==> src/rtl/alu_seq_n_bits_pkg.sv <==
// Shared opcode/state definitions for the sequential N-bit ALU.
// Latency: n/a (types and constants only).
// Backpressure: n/a.
package alu_pkg;

  localparam int OP_W   = 4;
  localparam int OP_MAX = 9;

  typedef enum logic [OP_W-1:0] {
    OP_ADD = 4'd0,
    OP_SUB = 4'd1,
    OP_AND = 4'd2,
    OP_OR  = 4'd3,
    OP_XOR = 4'd4,
    OP_LSR = 4'd5,
    OP_LSL = 4'd6,
    OP_MOD = 4'd7,
    OP_MUL = 4'd8,
    OP_DIV = 4'd9
  } alu_op_t;

  typedef enum logic [1:0] {
    ST_IDLE = 2'd0,
    ST_ITER = 2'd1,
    ST_FIN  = 2'd2
  } state_t;

  // Opcodes above OP_MAX have no defined operation.
  function automatic logic op_illegal(input logic [OP_W-1:0] op);
    return int'(op) > OP_MAX;
  endfunction

endpackage

==> src/rtl/alu_seq_n_bits_iter_muldiv.sv <==
// Iterative unsigned multiplier (shift-add) and restoring divider, one bit per cycle.
// Latency: N cycles after load; last is high during the final iteration cycle.
// Backpressure: none; load restarts the unit unconditionally.
// Ports: clk, rst_n; load/is_div/a/b start an operation; last flags the final
// step; prod_lo/prod_hi give the 2N-bit product, quot/rem the division result.
module iter_muldiv #(
  parameter int N = 4
) (
  input  logic         clk,
  input  logic         rst_n,
  input  logic         load,
  input  logic         is_div,
  input  logic [N-1:0] a,
  input  logic [N-1:0] b,
  output logic         last,
  output logic [N-1:0] prod_lo,
  output logic [N-1:0] prod_hi,
  output logic [N-1:0] quot,
  output logic [N-1:0] rem
);

  localparam int CW = (N > 1) ? $clog2(N) : 1;

  // Accumulator layout: mul {partial product, remaining multiplier bits};
  // div {partial remainder, dividend bits shifting into quotient bits}.
  logic [N-1:0]  acc_hi;
  logic [N-1:0]  acc_lo;
  logic [N-1:0]  opnd;       // multiplicand for mul, divisor for div
  logic          div_mode;
  logic          run;
  logic [CW-1:0] cnt;

  logic [N-1:0]  hi_nxt;
  logic [N-1:0]  lo_nxt;
  logic [N:0]    mul_sum;
  logic [N:0]    div_sh;
  logic [N+1:0]  div_diff;
  logic          div_fits;

  assign last = run && (cnt == CW'(N - 1));

  always_comb begin
    mul_sum  = {1'b0, acc_hi} + (acc_lo[0] ? {1'b0, opnd} : '0);
    div_sh   = {acc_hi, acc_lo[N-1]};
    div_diff = {1'b0, div_sh} - {2'b00, opnd};
    div_fits = ~div_diff[N+1];
    if (div_mode) begin
      // The partial remainder stays below the divisor, so N bits hold it.
      hi_nxt = div_fits ? div_diff[N-1:0] : div_sh[N-1:0];
      lo_nxt = {acc_lo[N-2:0], div_fits};
    end else begin
      // Shift right with the adder carry entering the top of the accumulator.
      hi_nxt = mul_sum[N:1];
      lo_nxt = {mul_sum[0], acc_lo[N-1:1]};
    end
  end

  always_ff @(posedge clk or negedge rst_n) begin
    if (!rst_n) begin
      acc_hi   <= '0;
      acc_lo   <= '0;
      opnd     <= '0;
      div_mode <= 1'b0;
      run      <= 1'b0;
      cnt      <= '0;
    end else if (load) begin
      acc_hi   <= '0;
      acc_lo   <= is_div ? a : b;
      opnd     <= is_div ? b : a;
      div_mode <= is_div;
      run      <= 1'b1;
      cnt      <= '0;
    end else if (run) begin
      acc_hi <= hi_nxt;
      acc_lo <= lo_nxt;
      cnt    <= cnt + CW'(1);
      if (last) begin
        run <= 1'b0;
      end
    end
  end

  assign prod_lo = acc_lo;
  assign prod_hi = acc_hi;
  assign quot    = acc_lo;
  assign rem     = acc_hi;

endmodule

==> src/rtl/ripple_carry_adder_N_bits.sv <==
// N-bit ripple-carry adder with carry-in and carry-out.
// Latency: combinational.
// Backpressure: none.
// Ports: a, b (addends), cin (carry in), sum, cout (carry out).
module ripple_carry_adder_N_bits #(
  parameter int N = 4
) (
  input  logic [N-1:0] a,
  input  logic [N-1:0] b,
  input  logic         cin,
  output logic [N-1:0] sum,
  output logic         cout
);

  logic [N:0] cy;

  assign cy[0] = cin;

  for (genvar i = 0; i < N; i++) begin : g_fa
    assign sum[i]  = a[i] ^ b[i] ^ cy[i];
    assign cy[i+1] = (a[i] & b[i]) | (cy[i] & (a[i] ^ b[i]));
  end

  assign cout = cy[N];

endmodule

==> src/rtl/alu_seq_n_bits.sv <==
// Sequential N-bit ALU with start/busy/done handshake and registered result/flags.
// Latency: done 2 cycles after accept for single-cycle ops, N+2 for mul/div/mod.
// Backpressure: start is ignored while busy; nothing is queued.
// Ports: clk, rst_n; start/op/a/b request an operation; busy, done pulse,
// result, flags v/c/n/z, dz (divide by zero), err (illegal opcode).
module alu_seq_n_bits
  import alu_pkg::*;
#(
  parameter int N = 4
) (
  input  logic            clk,
  input  logic            rst_n,
  input  logic            start,
  input  logic [OP_W-1:0] op,
  input  logic [N-1:0]    a,
  input  logic [N-1:0]    b,
  output logic            busy,
  output logic            done,
  output logic [N-1:0]    result,
  output logic            v,
  output logic            c,
  output logic            n,
  output logic            z,
  output logic            dz,
  output logic            err
);

  localparam logic [N-1:0] N_VAL = N'(N);

  state_t          state, state_nxt;
  logic [OP_W-1:0] op_q;
  logic [N-1:0]    a_q, b_q;

  logic            accept;
  logic            needs_iter;
  logic            load;
  logic            last;
  logic [N-1:0]    prod_lo, prod_hi, quot, rem;

  logic [N-1:0]    add_b;
  logic [N-1:0]    add_sum;
  logic            add_cout;

  logic [N-1:0]    res_nxt;
  logic            v_nxt, c_nxt, dz_nxt, err_nxt;

  assign accept     = (state == ST_IDLE) && start;
  // Division by zero has a fixed answer, so it skips the iterative unit.
  assign needs_iter = (op == OP_MUL) || (((op == OP_DIV) || (op == OP_MOD)) && (b != '0));
  assign busy       = (state != ST_IDLE);

  always_ff @(posedge clk or negedge rst_n) begin
    if (!rst_n) begin
      state <= ST_IDLE;
    end else begin
      state <= state_nxt;
    end
  end

  always_comb begin
    state_nxt = state;
    load      = 1'b0;
    case (state)
      ST_IDLE: begin
        if (start) begin
          load      = needs_iter;
          state_nxt = needs_iter ? ST_ITER : ST_FIN;
        end
      end
      ST_ITER: begin
        if (last) begin
          state_nxt = ST_FIN;
        end
      end
      ST_FIN:  state_nxt = ST_IDLE;
      default: state_nxt = ST_IDLE;
    endcase
  end

  always_ff @(posedge clk or negedge rst_n) begin
    if (!rst_n) begin
      op_q <= '0;
      a_q  <= '0;
      b_q  <= '0;
    end else if (accept) begin
      op_q <= op;
      a_q  <= a;
      b_q  <= b;
    end
  end

  // Loaded straight from the inputs on the accept edge, in step with the latches.
  iter_muldiv #(.N(N)) u_muldiv (
    .clk     (clk),
    .rst_n   (rst_n),
    .load    (load),
    .is_div  (op != OP_MUL),
    .a       (a),
    .b       (b),
    .last    (last),
    .prod_lo (prod_lo),
    .prod_hi (prod_hi),
    .quot    (quot),
    .rem     (rem)
  );

  // op[0] selects subtract: a + ~b + 1.
  assign add_b = op_q[0] ? ~b_q : b_q;

  ripple_carry_adder_N_bits #(.N(N)) u_adder (
    .a    (a_q),
    .b    (add_b),
    .cin  (op_q[0]),
    .sum  (add_sum),
    .cout (add_cout)
  );

  always_comb begin
    res_nxt = '0;
    v_nxt   = 1'b0;
    c_nxt   = 1'b0;
    dz_nxt  = 1'b0;
    err_nxt = op_illegal(op_q);
    case (op_q)
      OP_ADD, OP_SUB: begin
        res_nxt = add_sum;
        c_nxt   = add_cout;
        v_nxt   = (a_q[N-1] == add_b[N-1]) && (add_sum[N-1] != a_q[N-1]);
      end
      OP_AND: res_nxt = a_q & b_q;
      OP_OR:  res_nxt = a_q | b_q;
      OP_XOR: res_nxt = a_q ^ b_q;
      OP_LSR: res_nxt = (b_q >= N_VAL) ? '0 : (a_q >> b_q);
      OP_LSL: res_nxt = (b_q >= N_VAL) ? '0 : (a_q << b_q);
      OP_MOD: begin
        if (b_q == '0) begin
          res_nxt = a_q;
          dz_nxt  = 1'b1;
        end else begin
          res_nxt = rem;
        end
      end
      OP_DIV: begin
        if (b_q == '0) begin
          res_nxt = '1;
          dz_nxt  = 1'b1;
        end else begin
          res_nxt = quot;
        end
      end
      OP_MUL: begin
        res_nxt = prod_lo;
        c_nxt   = |prod_hi;
        v_nxt   = |prod_hi;
      end
      default: res_nxt = '0;
    endcase
  end

  // An illegal op yields result 0, so n=0 and z=1 fall out of the common rule.
  always_ff @(posedge clk or negedge rst_n) begin
    if (!rst_n) begin
      done   <= 1'b0;
      result <= '0;
      v      <= 1'b0;
      c      <= 1'b0;
      n      <= 1'b0;
      z      <= 1'b0;
      dz     <= 1'b0;
      err    <= 1'b0;
    end else begin
      done <= 1'b0;
      if (state == ST_FIN) begin
        done   <= 1'b1;
        result <= res_nxt;
        v      <= v_nxt;
        c      <= c_nxt;
        n      <= res_nxt[N-1];
        z      <= (res_nxt == '0);
        dz     <= dz_nxt;
        err    <= err_nxt;
      end
    end
  end

endmodule

==> config.mk <==
export PLATFORM = asap7
export DESIGN_NAME = alu_seq_n_bits
export DESIGN_NICKNAME = d
export VERILOG_FILES = /design/src/rtl/alu_seq_n_bits_pkg.sv /design/src/rtl/alu_seq_n_bits_iter_muldiv.sv /design/src/rtl/ripple_carry_adder_N_bits.sv /design/src/rtl/alu_seq_n_bits.sv
export SDC_FILE = /design/constraint.sdc
export NUM_CORES = 1
export LEC_CHECK = 0
export ABC_AREA = 1
export ABC_CLOCK_PERIOD_IN_PS = 846
export BUFFER_PORTS_ARGS = -buffer_cell BUFx2_ASAP7_75t_R
export CAP_MARGIN = 10
export CORE_MARGIN = 0.75
export CORE_UTILIZATION = 55
export CORNER = BC
export CTS_CLUSTER_DIAMETER = 25
export CTS_CLUSTER_SIZE = 30
export DETAILED_ROUTE_END_ITERATION = 7
export PLACE_DENSITY = 0.78
export SLEW_MARGIN = 20
export SYNTH_ARGS = -nofsm -noshare
export SYNTH_HDL_FRONTEND = slang
export SYNTH_SLANG_ARGS = --single-unit
==> constraint.sdc <==
# times in ps, capacitances in fF
create_clock -name clk -period 846 [get_ports clk]
set_clock_uncertainty 5 [all_clocks]
set_input_delay 42.3 -clock clk [delete_from_list [all_inputs] [get_ports clk]]
set_output_delay 42.3 -clock clk [all_outputs]
set_load 1 [all_outputs]
==> implementation parameters, run 1 <==
Parameter                              Value

Clocking
  Post-CTS Setup Bufs    0
  Total CTS buffers    5
  Bufs on Longest Clock Path    2
  Clock H-tree levels    2
  Worst-path clk slew    30 ps
  Clock latency at the later pin of the worst-skew pair    42 ps
  CTS root buf    BUFx2
  Post-CTS sizing    0
  TritonCTS clock tree    done
  Quantity of hold-fixing buffers added after cts    0
  Total clock sinks    40

Setup path
  Required @ worst endpoint    between 800 and 900 ps
  Maximum net fanout on the critical path    12
  Crit path launch type    flop
  Number of logic stages on the critical path including buffering    15
  Worst reg2reg endpoint    z
  Crit-path max cell delay    slightly above 80 ps
  Endpoint of the worst setup timing path    z
  Number of cells on the worst reg-to-reg path    15
  Origin of the critical flop-to-flop path    b_q[0]
  Crit-path slowest cell    DFFASRHQNx1
  Crit path buf inv count    3
  Worst reg2reg setup slack    497 ps
  Crit path from    b_q[0]
  Cell Chain, Critical Path    INVx1 > NAND2x1 > OA21x2 > FAx1 > INVx1 > MAJx2 > INVx1 > FAx1 > OR2x2 > NAND2x1 > NOR2x1 > NAND2x1 > NOR2x1 > NAND3x1 > OAI21x1
  Critical path class    flop to flop
  Arrival time of data at the critical path endpoint    380 ps
  Endpoint kind of the worst setup timing path    flop
  Kind of cell adding the most delay to the critical path    simple AND/OR/NAND/NOR gates

Route
  Post-detailed-route via-to-cell ratio    6.32
  DRC violation total after the first TritonRoute iteration    94
  Detail-routed net length per standard cell    1.61 um
  Total number of vias    3352
  Number of nets with antenna violations after detailed routing    0
  Length of the first detailed-routing pass in iterations    3
  DRC violation count after routing    0
  Final Routed Wirelength    about 850 um

Placed design
  RePlAce Congestion    0.583
  Port Buffers    26
  Final HPWL DP    690 um
  DP Cell Count    522

GRT
  Global-route wire length before repair    1.44 mm
  Pin count of the biggest net entering global routing    41
  Congestion Overflow GR    0
  Number of global-route vias before repair    between 3000 and 4000
  All-Layer GR Usage    0.0900

Synth
  Count of warnings emitted by yosys    1
  Flip-flop and latch count after synthesis    40
  Count of mapped cells out of synthesis    about 400
  Syn avg cell area    0.124 um2
  Sequential-to-total area share from yosys stat    0.303
  Distinct cells, synth    37
  Mapped cell area    50.1 um2
  Share of async-settable or async-resettable flops after synthesis    1.00
  Most instantiated flip-flop cell in the synthesis netlist    DFFASRHQNx1

Die
  Die height    11.0 um
  Number of core rows    35
  Overall die area    122 um2
  Die W    11.0 um
  Core footprint    89.8 um2
  Initial Utilization    0.558
  Top-Level Pins    27

STA
  Max-slew headroom    0.491
  Period utilisation layout    0.412
  Actual slew at the worst max-slew pin    around 160 ps
  Summed negative setup slack over all endpoints    0 ps
  Final hold violation count    0
  Setup repair after global routing missed its margin    no
  Total count of max-transition violations in the final report    0
  Final period demand of the worst path    between 300 and 400 ps
  Final setup violation count    0
  Peak Freq    2.87 GHz

Layout
  Most frequent standard cell in the layout excluding fill and tap cells    NOR2x1
  Ant. Diodes    0
  Share of final-layout standard cells stronger than drive strength 1    0.196
  Post-layout instance count excluding filler cells    530
  Syn-to-layout area delta    9.05%
  Most frequent cells in the layout    NOR2x1, INVx1, NAND2x1
  Final nets    481
  Total of fill cells in the finished design    just under 500

Power
  Fraction of power consumed by sequential logic    0.284
  Part of the power in combinational logic    0.657
  Leak    about 27 nW
  Net Sw Power    approximately 0.00033 W
  Switching share of total power    0.516
  Worst IR Drop VDD    0.00268 V
  Internal Dissipation    0.000309 W
  Clk pwr share    0.058
  Total power density per cell area    roughly 12000 nW/um2

Status
  Status    complete, no violations

Min path
  Class of the worst hold path    primary input to flop

Run
  Number of max-cap violations    0
## cells in the mapped netlist (all sizes together), types with 5 or more instances
cell type	n	area (um2)
INV	59	2.76
NAND2	55	5.22
DFFASRHQN	40	15.2
AO21	39	3.43
XOR2	6	0.962
AOI211	5	0.875
AOI21	9	1.05
BUF	18	1.74
AND3	14	1.34
OAI21	30	3.50
NAND3	7	1.12
FA	7	1.43
AND2	14	1.31
NOR2	68	6.01
NOR3	9	1.44
OR2	8	0.700
## logic make-up (layout without fill, tap and decap cells)
| family | count (synthesis) | in the layout | share of synthesized area |
|---|---|---|---|
| other | 1 | 40 | 0.000873 |
| xor gates and xnor gates | 9 | 9 | 0.0288 |
| AOI/OAI and AO/OA | 93 | 93 | 0.201 |
| DFF | 40 | 40 | 0.303 |
| and+or+nand+nor | 177 | 177 | 0.346 |
| adders and majority gates | 8 | 8 | 0.0311 |
| buffers and inverters | 77 | 93 | 0.0896 |
## routing by layer
| layer | up-vias | global-route usage | routed length, um |
|---|---|---|---|
| M7 | - | 0 | 0 |
| M6 | 0 | 0 | 0 |
| M5 | 0 | 0.0191 | 11 |
| M4 | 14 | 0.0207 | 71 |
| M3 | 169 | 0.184 | 434 |
| M2 | 1839 | 0.214 | 335 |
| M1 | 1330 | - | - |
## stage by stage
stage	power [W]	hold WS, ps	setup slack, ps	util	instance area, um2
final	0.000638	7.29	497	0.608	54.6
after global routing	0.000665	5.39	484	0.608	54.6
after CTS	0.000639	6.67	499	0.608	54.6
after detailed placement	0.000603	34.9	504	0.601	54.0
after global placement	0.000597	34.5	512	0.601	54.0
after floorplan	0.000571	20.4	563	-	51.8
## sequential cells by signal, summed over array words and instances, names as in the netlist
register           count
a_q                    4
b_q                    4
op_q                   4
result                 4
u_muldiv.opnd          4
u_muldiv.prod_hi       4
u_muldiv.prod_lo       4
state                  2
u_muldiv.cnt           2
c                      1
done                   1
dz                     1
err                    1
u_muldiv.div_mode      1
u_muldiv.run           1
v                      1
z                      1
## how the worst min path moves through the flow
stage	from	depth (start not counted)	slack, ps	end
final	op[0]	2	7	op_q[0]
after global placement	c	1	35	c
after global routing	op[0]	2	5	op_q[0]
after floorplan	rst_n	0	20	a_q[0]
after CTS	op[0]	2	7	op_q[0]
after detailed placement	err	1	35	err
## power by group through the flow
stage	registers [W]	clock network, W	logic [W]
6_report	0.000181	0.0000371	0.000419
4_1_cts	0.000181	0.0000376	0.000420
3_5_place_dp	0.000183	0	0.000419
3_3_place_gp	0.000182	0	0.000415
5_1_grt	0.000185	0.0000397	0.000440
2_1_floorplan	0.000147	0	0.000425
## cell type report
class                   instances  area (um2)  area share
multi-input cells             287        30.4       0.557
flip-flops and latches         40        15.2       0.277
inverters                      59        2.76      0.0504
well taps                      70        2.04      0.0374
repair buffers                 26        1.90      0.0347
tie cells                      40        1.75      0.0320
clock buffers                   5       0.365     0.00667
clock inverters                 3       0.262     0.00480
Power figures use the tool's default switching activity.
==> run 2: changes to the inputs <==
--- a/config.mk
+++ b/config.mk
@@ -6,7 +6,7 @@
 export NUM_CORES = 1
 export LEC_CHECK = 0
 export ABC_AREA = 1
-export ABC_CLOCK_PERIOD_IN_PS = 846
+export ABC_CLOCK_PERIOD_IN_PS = 310
 export BUFFER_PORTS_ARGS = -buffer_cell BUFx2_ASAP7_75t_R
 export CAP_MARGIN = 10
 export CORE_MARGIN = 0.75
@@ -15,7 +15,7 @@
 export CTS_CLUSTER_DIAMETER = 25
 export CTS_CLUSTER_SIZE = 30
 export DETAILED_ROUTE_END_ITERATION = 7
-export PLACE_DENSITY = 0.78
+export PLACE_DENSITY = 0.8
 export SLEW_MARGIN = 20
 export SYNTH_ARGS = -nofsm -noshare
 export SYNTH_HDL_FRONTEND = slang
==> constraint.sdc (replaced) <==
# times in ps, capacitances in fF
create_clock -name clk -period 310 [get_ports clk]
set_clock_uncertainty 5 [all_clocks]
set_input_delay 15.5 -clock clk [delete_from_list [all_inputs] [get_ports clk]]
set_output_delay 15.5 -clock clk [all_outputs]
set_load 1 [all_outputs]
==> run 2 against run 1 <==
Hold slack got worse by 4.8 ps. Wire length is 4.6% higher. Maximum frequency rose by 20%. Setup slack lost 480 ps. Die area unchanged. Via count grew 3.2%. Flip-flop and latch count unchanged. Sequential share of layout area decreased by 1.2 points. Cell area up 4.4%. Cell count rose by 6.0%. Critical endpoint unchanged.
==> implementation parameters, run 2 (same netlist as run 1, synthesis figures left out) <==
Parameter                              Value

Clocking
  Clock latency at the later pin of the worst-skew pair    40 ps (was 42 ps)
  Bufs on Longest Clock Path    2 (unchanged)
  Worst-path clk slew    28 ps (was 30 ps)
  Total clock sinks    40 (unchanged)
  Post-CTS Setup Bufs    0 (unchanged)
  TritonCTS clock tree    done (unchanged)
  Clock H-tree levels    2 (unchanged)
  Post-CTS sizing    0 (unchanged)
  CTS root buf    BUFx2 (unchanged)
  Total CTS buffers    5 (unchanged)

Power
  Net Sw Power    0.000902 W (was 0.000329 W)
  Pwr Total    0.00176 W (was 0.000638 W)
  Internal Dissipation    0.000857 W (was 0.000309 W)
  Fraction of power consumed by sequential logic    0.258 (was 0.284)
  Switching share of total power    0.513 (was 0.516)
  Worst IR Drop VDD    0.00767 V (was 0.00268 V)
  Part of the power in combinational logic    0.690 (was 0.657)
  Total power density per cell area    30800 nW/um2 (was 11700 nW/um2)
  Clk pwr share    0.052 (was 0.058)
  Leak    28.9 nW (was 27.3 nW)

STA
  Final setup violation count    0 (unchanged)
  Actual slew at the worst max-slew pin    133 ps (was 163 ps)
  Total count of max-transition violations in the final report    0 (unchanged)
  Summed negative setup slack over all endpoints    0 ps (unchanged)
  Period utilisation layout    0.940 (was 0.412)
  Max-slew headroom    0.586 (was 0.491)
  Peak Freq    3.43 GHz (was 2.87 GHz)
  Final hold violation count    0 (unchanged)
  Final period demand of the worst path    292 ps (was 349 ps)
  Setup repair after global routing missed its margin    no (unchanged)
  Hold Worst Slack    2.48 ps (was 7.29 ps)

GRT
  Congestion Overflow GR    0 (unchanged)
  Number of global-route vias before repair    3320 (was 3179)
  Pin count of the biggest net entering global routing    41 (unchanged)
  Global-route wire length before repair    1.53 mm (was 1.44 mm)
  All-Layer GR Usage    0.0953 (was 0.0900)

Setup path
  Origin of the critical flop-to-flop path    b_q[0] (unchanged)
  Worst reg2reg endpoint    z (unchanged)
  Worst reg2reg setup slack    18 ps (was 497 ps)
  Arrival time of data at the critical path endpoint    323 ps (was 380 ps)
  Endpoint kind of the worst setup timing path    flop (unchanged)
  Critical path class    flop to flop (unchanged)
  Number of cells on the worst reg-to-reg path    15 (unchanged)
  Maximum net fanout on the critical path    5 (was 12)
  Cell Chain, Critical Path    INVx1 > NAND2x1 > OA21x2 > FAx1 > INVx1 > MAJx2 > INVx1 > FAx1 > OR2x2 > NAND2x1 > NOR2x1 > NAND2x1 > NOR2x1 > NAND3x1 > OAI21x1 (unchanged)
  Required @ worst endpoint    341 ps (was 878 ps)
  Crit path launch type    flop (unchanged)
  Crit-path slowest cell    DFFASRHQNx1 (unchanged)
  Crit-path max cell delay    47 ps (was 81 ps)

Die
  Initial Utilization    0.558 (unchanged)
  Number of core rows    35 (unchanged)
  Top-Level Pins    27 (unchanged)
  Die W    11.0 um (unchanged)
  Die height    11.0 um (unchanged)
  Overall die area    122 um2 (unchanged)
  Core footprint    89.8 um2 (unchanged)

Layout
  Most frequent standard cell in the layout excluding fill and tap cells    NOR2x1 (unchanged)
  Syn-to-layout area delta    13.8% (was 9.05%)
  Final nets    514 (was 481)
  Post-layout instance count excluding filler cells    562 (was 530)
  Share of final-layout standard cells stronger than drive strength 1    0.248 (was 0.196)
  Utilization of the core after routing    0.635 (was 0.608)
  Total of fill cells in the finished design    478 (was 494)
  Ant. Diodes    0 (unchanged)
  Most frequent cells in the layout    NOR2x1, BUFx2, INVx1 (was NOR2x1, INVx1, NAND2x1)

Min path
  Class of the worst hold path    primary input to async pin (was primary input to flop)

Route
  DRC violation total after the first TritonRoute iteration    49 (was 94)
  Length of the first detailed-routing pass in iterations    2 (was 3)
  Post-detailed-route via-to-cell ratio    6.15 (was 6.32)
  Number of nets with antenna violations after detailed routing    0 (unchanged)
  DRC violation count after routing    0 (unchanged)
  Detail Route M4 WL    78 um (was 71 um)
  Total number of vias    3458 (was 3352)
  M3 routed WL    459 um (was 434 um)
  Detail-routed net length per standard cell    1.58 um (was 1.61 um)
  Top routing layer in use    M5 (unchanged)
  Final Routed Wirelength    890 um (was 851 um)
  WL M2    347 um (was 335 um)

Placed design
  Final HPWL DP    706 um (was 690 um)
  Port Buffers    26 (unchanged)
  RePlAce Congestion    0.596 (was 0.583)
  DP Cell Count    529 (was 522)

Run
  Number of max-cap violations    0 (unchanged)

Status
  Status    complete, no violations (unchanged)
run 2: worst max path at each step:
| stage | slack [ps] | start | to | cells after the start |
|---|---|---|---|---|
| 3_5_place_dp | 23 | b_q[0] | z | 15 |
| 6_report | 18 | b_q[0] | z | 15 |
| 4_1_cts | 19 | b_q[0] | z | 15 |
| 3_3_place_gp | 30 | b_q[0] | z | 15 |
| 2_1_floorplan | 27 | a_q[0] | z | 15 |
| 5_1_grt | 4 | b_q[0] | z | 15 |
run 2: worst max-delay path: cells and delay by family (launching register included):
family                   cells  cell delay [ps]
AND/OR/NAND/NOR              7               98
adder cells (fa/ha/maj)      3               63
buffers and inverters        3               46
AO/OA/AOI/OAI                2               28
flip-flops                   1               47
run 2: area by class of cell:
cell class | instances | area [um2] | area share
multi-input cells | 287 | 30.4 | 0.533
flip-flops and latches | 40 | 15.2 | 0.266
repair buffers | 59 | 4.40 | 0.0772
inverters | 59 | 2.76 | 0.0483
well taps | 70 | 2.04 | 0.0358
tie cells | 40 | 1.75 | 0.0307
clock buffers | 5 | 0.365 | 0.00639
clock inverters | 2 | 0.146 | 0.00256
run 2: repair_timing:
item	CTS	global route
endpoints found under the hold margin	57	0
hold buffers	26	0
setup endpoints to repair	0	0
run 2: power by group through the flow:
stage | combinational (W) | sequential, W | clock, W
5_1_grt | 0.00127 | 0.000463 | 0.0000981
2_1_floorplan | 0.00116 | 0.000400 | 0
3_3_place_gp | 0.00119 | 0.000459 | 0
6_report | 0.00121 | 0.000455 | 0.0000915
3_5_place_dp | 0.00120 | 0.000461 | 0
4_1_cts | 0.00121 | 0.000455 | 0.0000929
run 2: layer usage:
layer | vias up | global-route usage
M7 | - | 0
M6 | 0 | 0
M5 | 0 | 0.0123
M4 | 9 | 0.0234
M3 | 171 | 0.200
M2 | 1884 | 0.226
M1 | 1394 | -
run 2: through the flow:
step	setup slack [ps]	instance area (um2)
floorplan	26.8	51.8
global placement	30.1	54.6
detailed placement	22.6	54.6
CTS	18.6	57.0
global route	3.83	57.0
finish	18.5	57.0
